--- config.mk ---
export PLATFORM = ihp-sg13g2
export DESIGN_NAME = multi_debounce
export DESIGN_NICKNAME = d
export VERILOG_FILES = /design/src/rtl/multi_debounce_pkg.sv /design/src/rtl/debounce_channel.sv /design/src/rtl/multi_debounce.sv
export SDC_FILE = /design/constraint.sdc
export NUM_CORES = 1
export LEC_CHECK = 0
export ABC_AREA = 0
export ABC_CLOCK_PERIOD_IN_PS = 4400
export CAP_MARGIN = 20
export CORE_MARGIN = 22
export CORE_UTILIZATION = 25
export DETAILED_ROUTE_END_ITERATION = 6
export DONT_BUFFER_PORTS = 1
export PLACE_DENSITY = 0.38
export SLEW_MARGIN = 20
export SYNTH_ARGS = -nofsm -noshare
export SYNTH_HDL_FRONTEND = slang
export SYNTH_HIERARCHICAL = 1
export SYNTH_SLANG_ARGS = --single-unit
--- constraint.sdc ---
create_clock -name clk -period 4.4 [get_ports clk]
set_clock_uncertainty 0.1 [all_clocks]
set_input_delay 0.88 -clock clk [delete_from_list [all_inputs] [get_ports clk]]
set_output_delay 0.88 -clock clk [all_outputs]
set_load 0.05 [all_outputs]
--- src/rtl/multi_debounce_pkg.sv ---
// Shared types and elaboration helpers for the multi-channel debouncer.
// Channel FSM state encoding is fixed so it can be observed on a debugger.
package multi_debounce_pkg;

  typedef enum logic [1:0] {
    RELEASED     = 2'd0,
    PRESS_WAIT   = 2'd1,
    PRESSED      = 2'd2,
    RELEASE_WAIT = 2'd3
  } deb_state_e;

  // True when len fits an unsigned counter of width bw and is at least lo.
  function automatic bit len_ok(int len, int bw, int lo);
    return (len >= lo) && (len <= ((1 << bw) - 1));
  endfunction

endpackage

--- src/rtl/debounce_channel.sv ---
// One debounce channel: synchroniser, stability/hold FSM, strobes and a
// wrapping press counter.
//
//   state        | meaning
//   RELEASED     | debounced level 0, waiting for a pressed sample
//   PRESS_WAIT   | pressed samples seen, counting toward STABLE_LEN
//   PRESSED      | debounced level 1, hold counter running toward HOLD_LEN
//   RELEASE_WAIT | released samples seen, counting toward STABLE_LEN
module debounce_channel
  import multi_debounce_pkg::*;
#(
  parameter int CNT_BW     = 11,
  parameter int STABLE_LEN = 1000,
  parameter int HOLD_LEN   = 2000,
  parameter int PCNT_BW    = 8,
  parameter int ACTIVE_LOW = 0
) (
  input  logic               clk,
  input  logic               aclr,
  input  logic               raw,
  input  logic               cnt_clr,
  output logic               level,
  output logic               rise,
  output logic               fall,
  output logic               long_pulse,
  output logic               long_held,
  output logic [PCNT_BW-1:0] press_cnt
);

  localparam logic              INACTIVE  = (ACTIVE_LOW != 0);
  localparam logic [CNT_BW-1:0] STABLE_TC = CNT_BW'(STABLE_LEN - 1);
  localparam logic [CNT_BW-1:0] HOLD_TC   = CNT_BW'((HOLD_LEN > 0) ? HOLD_LEN - 1 : 0);
  localparam bit                HOLD_EN   = (HOLD_LEN > 0);

  logic              sync1, sync2, s;
  deb_state_e        state_q, state_d;
  logic [CNT_BW-1:0] cnt_q, cnt_d;
  logic              level_d, rise_d, fall_d, long_pulse_d, long_held_d;

  // The synchroniser carries the raw pin level; polarity is folded in after it.
  always_ff @(posedge clk) begin
    if (aclr) begin
      sync1 <= INACTIVE;
      sync2 <= INACTIVE;
    end else begin
      sync1 <= raw;
      sync2 <= sync1;
    end
  end

  assign s = sync2 ^ INACTIVE;

  always_ff @(posedge clk) begin
    if (aclr) begin
      state_q    <= RELEASED;
      cnt_q      <= '0;
      level      <= 1'b0;
      rise       <= 1'b0;
      fall       <= 1'b0;
      long_pulse <= 1'b0;
      long_held  <= 1'b0;
    end else begin
      state_q    <= state_d;
      cnt_q      <= cnt_d;
      level      <= level_d;
      rise       <= rise_d;
      fall       <= fall_d;
      long_pulse <= long_pulse_d;
      long_held  <= long_held_d;
    end
  end

  always_comb begin
    state_d      = state_q;
    cnt_d        = cnt_q;
    level_d      = level;
    rise_d       = 1'b0;
    fall_d       = 1'b0;
    long_pulse_d = 1'b0;
    long_held_d  = long_held;
    case (state_q)
      RELEASED: begin
        if (s) begin
          state_d = PRESS_WAIT;
          cnt_d   = '0;
        end
      end
      PRESS_WAIT: begin
        if (!s) begin
          state_d = RELEASED;
          cnt_d   = '0;
        end else if (cnt_q == STABLE_TC) begin
          state_d = PRESSED;
          cnt_d   = '0;
          level_d = 1'b1;
          rise_d  = 1'b1;
        end else begin
          cnt_d = cnt_q + 1'b1;
        end
      end
      PRESSED: begin
        if (!s) begin
          state_d = RELEASE_WAIT;
          cnt_d   = '0;
        end else if (HOLD_EN && !long_held) begin
          // Counter parks at the threshold once the long press is flagged.
          if (cnt_q == HOLD_TC) begin
            long_pulse_d = 1'b1;
            long_held_d  = 1'b1;
          end else begin
            cnt_d = cnt_q + 1'b1;
          end
        end
      end
      RELEASE_WAIT: begin
        if (s) begin
          state_d = PRESSED;
          cnt_d   = '0;
        end else if (cnt_q == STABLE_TC) begin
          state_d     = RELEASED;
          cnt_d       = '0;
          level_d     = 1'b0;
          fall_d      = 1'b1;
          long_held_d = 1'b0;
        end else begin
          cnt_d = cnt_q + 1'b1;
        end
      end
      default: begin
        state_d = RELEASED;
        cnt_d   = '0;
      end
    endcase
  end

  // A clear coinciding with a rise keeps that press.
  always_ff @(posedge clk) begin
    if (aclr) begin
      press_cnt <= '0;
    end else if (cnt_clr) begin
      press_cnt <= PCNT_BW'(rise);
    end else begin
      press_cnt <= press_cnt + PCNT_BW'(rise);
    end
  end

endmodule

--- src/rtl/multi_debounce.sv ---
// N-channel button debouncer: replicates debounce_channel per input bit,
// packs the per-channel outputs and merges edge strobes into any_event.
module multi_debounce
  import multi_debounce_pkg::*;
#(
  parameter int CHANNELS   = 4,
  parameter int CNT_BW     = 11,
  parameter int STABLE_LEN = 1000,
  parameter int HOLD_LEN   = 2000,
  parameter int PCNT_BW    = 8,
  parameter int ACTIVE_LOW = 0
) (
  input  logic                        clk,
  input  logic                        aclr,
  input  logic [CHANNELS-1:0]         data,
  input  logic                        cnt_clr,
  output logic [CHANNELS-1:0]         level,
  output logic [CHANNELS-1:0]         rise,
  output logic [CHANNELS-1:0]         fall,
  output logic [CHANNELS-1:0]         long_pulse,
  output logic [CHANNELS-1:0]         long_held,
  output logic [CHANNELS*PCNT_BW-1:0] press_cnt,
  output logic                        any_event
);

  if (!len_ok(STABLE_LEN, CNT_BW, 1)) begin : g_bad_stable_len
    $error("multi_debounce: STABLE_LEN out of range for CNT_BW");
  end
  if (!len_ok(HOLD_LEN, CNT_BW, 0)) begin : g_bad_hold_len
    $error("multi_debounce: HOLD_LEN out of range for CNT_BW");
  end
  if (CHANNELS < 1 || CHANNELS > 16) begin : g_bad_channels
    $error("multi_debounce: CHANNELS must be 1..16");
  end

  for (genvar i = 0; i < CHANNELS; i++) begin : g_ch
    debounce_channel #(
      .CNT_BW     (CNT_BW),
      .STABLE_LEN (STABLE_LEN),
      .HOLD_LEN   (HOLD_LEN),
      .PCNT_BW    (PCNT_BW),
      .ACTIVE_LOW (ACTIVE_LOW)
    ) u_ch (
      .clk        (clk),
      .aclr       (aclr),
      .raw        (data[i]),
      .cnt_clr    (cnt_clr),
      .level      (level[i]),
      .rise       (rise[i]),
      .fall       (fall[i]),
      .long_pulse (long_pulse[i]),
      .long_held  (long_held[i]),
      .press_cnt  (press_cnt[i*PCNT_BW +: PCNT_BW])
    );
  end

  assign any_event = |{rise, fall};

endmodule

### Yosys cells after proc, flatten, opt, wreduce, memory -nomap -nowiden

Cells that the tools add are included.

* flip-flop bits (word level): 112
* output and inout bits: 53
* logic and storage cells: 278
* bits of input ports: 7

* bitwise operators: 16
* muxes and demuxes: 104
* equal/unequal tests: 64
* reductions and logical operators: 42
* $add $sub $neg: 8

Operator list (count)
* 11-bit two-way mux: 28
* 11-bit case mux with 4 select lines: 4
* 2-bit two-way mux: 24
* 11-bit by 1-bit adder with 11-bit output, second input constant: 4
* 11-bit by 10-bit == test with 1-bit output, second input constant: 4
* 11-bit == test, second input constant: 4
* 2-bit by 1-bit != test with 1-bit output, second input constant: 20
* 1-bit two-way mux: 36
* 3-bit != test, second input constant: 12
* 8-bit by 1-bit adder with 8-bit output: 4
* 2-bit case mux with 4 select lines: 4
* 4-bit AND reduction: 8
* 3-bit OR reduction: 8
* 5-bit AND reduction: 4
* 2-bit == test, second input constant: 8
* 2-bit != test, second input constant: 8
* 1-bit NOT: 16
* 1-bit case mux with 2 select lines: 8
* 2-bit nonzero test: 8
* 4-bit OR reduction: 4
* 3-bit by 1-bit != test with 1-bit output, second input constant: 4
* 3-bit AND reduction: 4
* 2-bit by 1-bit == test with 1-bit output, second input constant: 4
* 2-bit zero test: 4
* 2 further kinds: 2

### Logic depth before layout (Yosys ltp)

Gate-level depths: netlist of run 1.

* word-level depth: 5
* gate-level depth with buffers: 8
* mapped depth without buffers: 6

### By module

Netlist of run 1, hierarchy kept.

By module, submodules not included
* debounce_channel (g_ch[0].u_ch ...): sequential area each 1371.7 sq um, area each 2874.0 sq um, times used 2, cells an instance 177
* debounce_channel (g_ch[2].u_ch): sequential area each 1371.7 sq um, area each 2672.6 sq um, times used 1, cells an instance 160
* debounce_channel (g_ch[3].u_ch): sequential area each 1371.7 sq um, area each 2531.0 sq um, times used 1, cells an instance 148
* multi_debounce: sequential area each 0.0 sq um, area each 50.8 sq um, times used 1, cells an instance 3

### Least setup slack after synthesis of run 1

No wires, ideal clock.

* path kind: input-to-reg
* start point: input port aclr
* end point: register g_ch[0].u_ch.cnt_q[5]
* required time: 4.184 ns
* arrival: 1.653 ns
* cell stages on the path: 7
* buffers on the path: 2
* library setup time: 0.116 ns
* slack: 2.531 ns
* cell sequence: buf_2 -> inv_1 -> nand3b_1 -> a21o_1 -> buf_2 -> a221oi_1 -> or3_1

RTL lines
* from (decl): RTL line multi_debounce.sv:14 `input logic aclr,`
* to (signal assigned): RTL line debounce_channel.sv:64 `cnt_q <= cnt_d;`
* to (decl): RTL line debounce_channel.sv:37 `logic [CNT_BW-1:0] cnt_q, cnt_d;`

### Final worst setup path of run 1

* start point: register g_ch[0].u_ch.rise
* end point: output port any_event

* cells in the longest elaborated chain, start to end: 1

RTL lines
* from (decl): RTL line debounce_channel.sv:23 `output logic rise,`
* from (signal assigned): RTL line debounce_channel.sv:66 `rise <= rise_d;`
* 8-bit OR reduction: RTL line multi_debounce.sv:57 `assign any_event = |{rise, fall};`
* to (decl): RTL line multi_debounce.sv:23 `output logic any_event`

No other way between the ends.

==> results of run 1 <==
-- stage by stage --
stage               util (%)  power, µW  setup WS, ns
floorplan                  -       1440          2.53
global placement        26.7       1450          2.35
detailed placement      26.7       1450          2.34
CTS                     28.4       2300          1.98
global route            28.4       2350          1.93
finish                  28.4       2270          2.14
-- worst paths after layout --
kind,startpoint,endpoint,cells after the start
max,g_ch[0].u_ch/rise,any_event,2
min,g_ch[2].u_ch/sync1,g_ch[2].u_ch/s,1
max reg2reg,g_ch[2].u_ch/cnt_q[0],g_ch[2].u_ch/cnt_q[7],8
min reg2reg,g_ch[2].u_ch/sync1,g_ch[2].u_ch/s,1
-- cell families (layout without fill, tap and decap cells) --
family,count (synthesis),after routing
buffers and inverters,66,68
AND/OR/NAND/NOR,311,311
AO/OA/AOI/OAI,125,125
multiplexers,4,4
flip-flops,112,112
other,4,112
XOR/XNOR,43,43
-- layout make-up --
type / instances / area, µm²
fillers: 2939 / 31200
tie cells: 112 / 813
multi-input cells: 483 / 5000
inverters: 40 / 218
repair buffers: 11 / 79.8
flip-flops and latches: 112 / 5490
clock buffers: 17 / 749
-- layer usage --
layer	GRT usage (%)	share of wire, %
Metal2	11.0	55
Metal4	0.0270	1.4
Metal3	6.91	43
Metal5	0	0
-- cell usage in the layout, fill, tap and decap left out --
master and n:
nor3_1 17, buf_8 1, a21o_2 2, a21oi_2 3, xor2_1 19, o21ai_1 34
a221oi_1 15, and3_2 1, and3_1 10, and4_1 7, xnor2_1 24, nor4_2 4
nor2_2 1, tiehi 112, or3_2 1, dfrbpq_1 112, nand2_1 47, nand4_1 17
a22oi_1 2, buf_16 16, nor4_1 16, nand2b_1 13, nand2_2 3, inv_1 40
or2_1 9, a21oi_1 47, mux2_1 4, buf_1 11, nand3_1 32, or4_1 2
nor2b_1 25, a21o_1 22, or3_1 15, nand3b_1 10, nor2_1 62, and2_1 12
nor3_2 7
-- power by group through the flow --
stage,sequential (µW),clock (µW),combinational (µW)
floorplan,1400,0,40.0
global placement,1400,0,41.5
detailed placement,1400,0,41.7
CTS,1390,871,41.9
global route,1390,907,49.4
finish,1390,838,43.1
-- worst max-delay path, cell delays in order, from the launching register on --
cell and delay (ns):
dfrbpq_1 0.33, nor4_2 0.27, nand2_1 0.38
==> qor.yml, run 1 <==
via_count: 4707
dp.cells: 758
setup_violations: 0
ys_types: 37
synth_warnings: 7
io_buffers: 0
syn_to_final_growth_pct: 12.2
wl_metal3_um: 8910
cp.arrival_ns: 1.28
grt_pass1_wl_um: 32400
synth_comb_area_leader: "simple AND/OR/NAND/NOR gates"
dr_wl_metal4_um: 280
status: "complete, but fails checks"
post-route-period-util_pct: 51.4
min_path_type: "reg -> reg"
grt_pass1_vias: 4904
tns_ns: 0
worst_setup_path_start_kind: "flip-flop"
crit_type: "reg -> out"
diodes: 0
power_frac_comb_pct: 1.9
failed_checks: "fanout limit"
top_register: "g_ch.u_ch/cnt_q"
drc: 0
synth_area_um2: 11000
io-pin-count: 60
fin_area_um2: 12300
wl_per_cell_um: 26.6
tightest_slew_ns: 0.365
slew_violations: 0
die_w_um: 254
routed_wl_um: 20600
clk_pin_slew_ns: 0.03
num_tap_cells: 0
core_area_um2: 43500
max_slew_margin_pct: 85.4
cap_violations: 0
synthFlopType: "dfrbpq_1"
largest_reg_flops: 44
htree_levels: 4
gr-total-overflow: 0
vdd_drop_max_mv: 1.32
fin_crit_ns: 2.26
hold_buffers: 0
hpwl_um: 15500
end_kind: "primary output"
cts_made_buffers: 17
fp.dieH_um: 254
yosys.area.top_type_share_pct: 49.9
critPathRequiredTime_ns: 3.42
p_per_area_nw_per_um2: 184
placed_area_um2: 11600
instances_no_fill: 775
synthXorXnorAreaFrac_pct: 5.67
rsz0062_at_grt: "false"
worstPathMaxFanout: 6
clock_sinks: 112
initial_core_util_pct: 25.3
avgSynthCellArea_um2: 16.5
vias_per_cell: 6.07
drv_fanout: 1
grt_max_degree: 63
drtIter0Drc: 184
p_clk_share_pct: 36.9
cts_setup_buffers: 0
dieArea_um2: 64400
row_count: 55
place_congestion: 0.503
synthTopCellsByCount: "dfrbpq_1, nor2_1, a21oi_1, nand2_1, inv_1"
cts_resized: 0
synth_cells: 665
detail-route-antenna-nets: 0
leakage_uw: 1.98
intPower_uw: 1940
synthSimpleGateAreaFrac_pct: 27.1
nNetsFinal: 784
rrSetupSlack_ns: 2.59
synth_top_cell_by_area: "dfrbpq_1"
cts.path.max_buffers: 2
netlist_top_cells_area: "dfrbpq_1, nor2_1, a21oi_1"
yosysMostFrequentCell: "dfrbpq_1"
largest_registers: "g_ch.u_ch/cnt_q x44, g_ch.u_ch/press_cnt x32, g_ch.u_ch/state_q x8"
swShare_pct: 14.5
clk_latency_ns: 0.30
synth-seq-area-share_pct: 49.9
track_usage_pct: 4.38
ys_ff_latch: 112
cts-root-buf: "buf_8"
synth-compound-area-share_pct: 12.1
grt_antenna_before_repair: 0
hold_viol: 0
synthMuxAreaShare_pct: 0.660
first_pass_iters: 4
cts_tree: "built"
hold_slack_ns: 0.155
drive_gt1_share_pct: 5.03
wl_metal2_um: 11400
clock.fmax_mhz: 442
p_seq_share_pct: 61.2
power_switching_uw: 330
No activity file was read; power rests on OpenSTA's default activity.
==> run 2: changes to the inputs <==
--- a/config.mk
+++ b/config.mk
@@ -5,8 +5,8 @@
 export SDC_FILE = /design/constraint.sdc
 export NUM_CORES = 1
 export LEC_CHECK = 0
-export ABC_AREA = 0
-export ABC_CLOCK_PERIOD_IN_PS = 4400
+export ABC_AREA = 1
+export ABC_CLOCK_PERIOD_IN_PS = 2100
 export CAP_MARGIN = 20
 export CORE_MARGIN = 22
 export CORE_UTILIZATION = 25
==> constraint.sdc (replaced) <==
create_clock -name clk -period 2.1 [get_ports clk]
set_clock_uncertainty 0.1 [all_clocks]
set_input_delay 0.42 -clock clk [delete_from_list [all_inputs] [get_ports clk]]
set_output_delay 0.42 -clock clk [all_outputs]
set_load 0.05 [all_outputs]
==> run 2 against run 1 <==
Net effect:
- the flow still finishes with violations (fanout limit)
- area after synthesis decreased by 2.1%
- core utilization increased by 0.53 points
- count of clock-buffer cells in the layout unchanged
- largest cell class unchanged
- worst setup slack got worse by 1.8 ns
- combinational power increased to 3.8 times the previous value
- sequential power increased by 110%
- largest power group unchanged
- global-route usage about the same
- highest routed layer unchanged
- design area decreased by 0.90%
- critical path depth increased by 2
==> qor.yml, run 2 <==
htree_levels: 4  # unchanged
post-route-period-util_pct: 81.8
hold_viol: 0  # unchanged
hold_slack_ns: 0.0740  # -0.0810 ns
cp.arrival_ns: 1.20  # -0.08 ns
synthMuxAreaShare_pct: 0  # -0.66 points
final_cell_mix: "dfrbpq_1, tiehi, nand2_1, nor2_1, inv_1"
drtIter0Drc: 108  # -41%
ys_types: 26  # -30%
cp_cell_sequence: "inv_2 -> nand2_2 -> nor2_1 -> nand2_1"
crit_buf_inv: 1  # +1
synthFlopType: "dfrbpq_1"
drc: 0  # unchanged
clk_pin_slew_ns: 0.03  # about the same
power_frac_comb_pct: 3.4  # +1.5 points
synth-compound-area-share_pct: 7.36  # -4.7 points
detail-route-antenna-nets: 0  # unchanged
largest_registers: "g_ch.u_ch/cnt_q x44, g_ch.u_ch/press_cnt x32, g_ch.u_ch/state_q x8"
place_congestion: 0.480  # -4.5%
dieArea_um2: 63300  # -1.7%
status: "complete, but fails checks"
cts_resized: 0  # unchanged
top_layer: "Metal4"
cpLargestDelayFamily: "simple AND/OR/NAND/NOR gates"
grt_max_degree: 63  # unchanged
diodes: 0  # unchanged
fin_crit_ns: 1.72
worstPathMaxFanout: 6  # unchanged
vdd_drop_max_mv: 5.62  # +320%
wl_metal2_um: 10700  # -5.9%
via_count: 4627  # -1.7%
min_path_type: "in -> reg"
instances_no_fill: 866  # +12%
wl_per_cell_um: 22.8  # -14%
clk_latency_ns: 0.30  # about the same
synth-seq-area-share_pct: 50.9  # +1.1 points
gr-total-overflow: 0  # unchanged
cts.path.max_buffers: 2  # unchanged
first_pass_iters: 5  # +1
slew_violations: 0  # unchanged
cts-root-buf: "buf_8"
nFillCells: 2891  # -1.6%
initial_core_util_pct: 25.5  # +0.16 points
grt_pass1_wl_um: 31000  # -4.4%
slowest_stage: "dfrbpq_1"
largest_reg_flops: 44  # unchanged
rsz0062_at_grt: "false"
die_w_um: 252  # -0.87%
drive_gt1_share_pct: 9.70  # +4.7 points
end_kind: "primary output"
clock.fmax_mhz: 582
yosys.area.top_type_share_pct: 50.9  # +1.1 points
swShare_pct: 15.4  # +0.90 points
vias_per_cell: 5.34  # -12%
nNetsFinal: 875  # +12%
synth_comb_area_leader: "simple AND/OR/NAND/NOR gates"
core_area_um2: 42300  # -2.7%
grt_pass1_vias: 4834  # -1.4%
io-pin-count: 60  # unchanged
synth_cells: 746  # +12%
cts_made_buffers: 17  # unchanged
cts_tree: "built"
fin_util_pct: 28.9  # +0.53 points
avgSynthCellArea_um2: 14.4  # -13%
syn_to_final_growth_pct: 13.6
top_register: "g_ch.u_ch/cnt_q"
p_per_area_nw_per_um2: 396  # +120%
wl_metal3_um: 9030  # +1.4%
p_seq_share_pct: 60.3  # -0.9 points
synth_area_um2: 10800  # -2.1%
leakage_uw: 1.91  # -3.8%
fp.dieH_um: 252  # -0.87%
crit_type: "reg -> out"
num_tap_cells: 0  # unchanged
routed_wl_um: 19800  # -4.0%
synthTopCellsByCount: "dfrbpq_1, nand2_1, nor2_1, inv_1, a21oi_1"
yosysMostFrequentCell: "dfrbpq_1"
synth_top_cell_by_area: "dfrbpq_1"
dp.cells: 849  # +12%
ys_ff_latch: 112  # unchanged
track_usage_pct: 4.36  # -0.015 points
hpwl_um: 15000  # -2.7%
netlist_top_cells_area: "dfrbpq_1, nand2_1, nor2_1"
cts_setup_buffers: 0  # unchanged
synthXorXnorAreaFrac_pct: 0.943  # -4.7 points
critPathRequiredTime_ns: 1.58  # -1.84 ns
max_slew_margin_pct: 85.8  # +0.35 points
hold_buffers: 0  # unchanged
drv_fanout: 1  # unchanged
worst_setup_path_start_kind: "flip-flop"
power_switching_uw: 748  # +130%
clock_sinks: 112  # unchanged
row_count: 54  # -1.8%
max_stage_delay_ns: 0.34  # -0.04 ns
tns_ns: 0  # unchanged
cap_violations: 0  # unchanged
tightest_slew_ns: 0.356  # -0.00872 ns
failed_checks: "fanout limit"
synthSimpleGateAreaFrac_pct: 33.6  # +6.5 points
pre_cts_slack_ns: 0.539  # -1.80 ns
synth_warnings: 7  # unchanged
setup_violations: 0  # unchanged
intPower_uw: 4100  # +110%
timing.final.ws_setup_ns: 0.381  # -1.76 ns
dr_wl_metal4_um: 2  # -99%
grt_antenna_before_repair: 0  # unchanged
io_buffers: 0  # unchanged
p_clk_share_pct: 36.3  # -0.6 points
[run 2: cell types whose count changed in the layout (fill, tap and decap cells not counted), moves of 16 or more]
cell and delta:
nand2_1 +58, inv_2 +16, nor2_1 +30, nor3_1 +38
xnor2_1 -17, xor2_1 -19, inv_1 +50, nand3_1 +24
a21o_1 -22
[run 2: final timing paths]
path / slack, ns / to / from / cells past startpoint
worst max-delay path: 0.38 / any_event / g_ch[1].u_ch/rise / 4
worst min-delay path: 0.07 / g_ch[2].u_ch/sync1 / aclr / 1
worst max register to register: 0.59 / g_ch[3].u_ch/press_cnt[7] / g_ch[3].u_ch/rise / 8
worst min register to register: 0.16 / g_ch[2].u_ch/s / g_ch[2].u_ch/sync1 / 1
[run 2: final cells by class]
cell class / instances / area [µm²] / share of cell area [%]
Inverter: 108 / 628 / 5.13
Clock buffer: 17 / 749 / 6.12
Multi-Input combinational cell: 511 / 4510 / 36.9
Tie cell: 112 / 813 / 6.64
Timing Repair Buffer: 6 / 45.4 / 0.371
Sequential cell: 112 / 5490 / 44.8
[run 2: through the flow]
stage	power [µW]	cell area, µm²
2_1_floorplan	3090	11600
3_3_place_gp	3120	11500
3_5_place_dp	3120	11500
4_1_cts	4910	12200
5_1_grt	5020	12200
6_report	4840	12200
[run 2: power groups by stage]
stage	combinational, µW	clock, µW	sequential [µW]
3_5_place_dp	165	0	2950
4_1_cts	165	1830	2920
3_3_place_gp	166	0	2950
6_report	164	1760	2920
2_1_floorplan	146	0	2950
5_1_grt	192	1910	2920
[run 2: cells by family (layout without fill, tap and decap cells)]
logic type / Yosys count / count (layout)
AOI/OAI and AO/OA: 85 / 85
xor gates and xnor gates: 7 / 7
buffers and inverters: 119 / 131
DFF: 112 / 112
other: 4 / 112
and+or+nand+nor: 419 / 419
[run 2: per-layer routing]
metal	global-route usage [%]	up-vias
Metal1	-	2609
Metal2	10.2	2014
Metal3	7.49	4
Metal4	0	0
Metal5	0	-
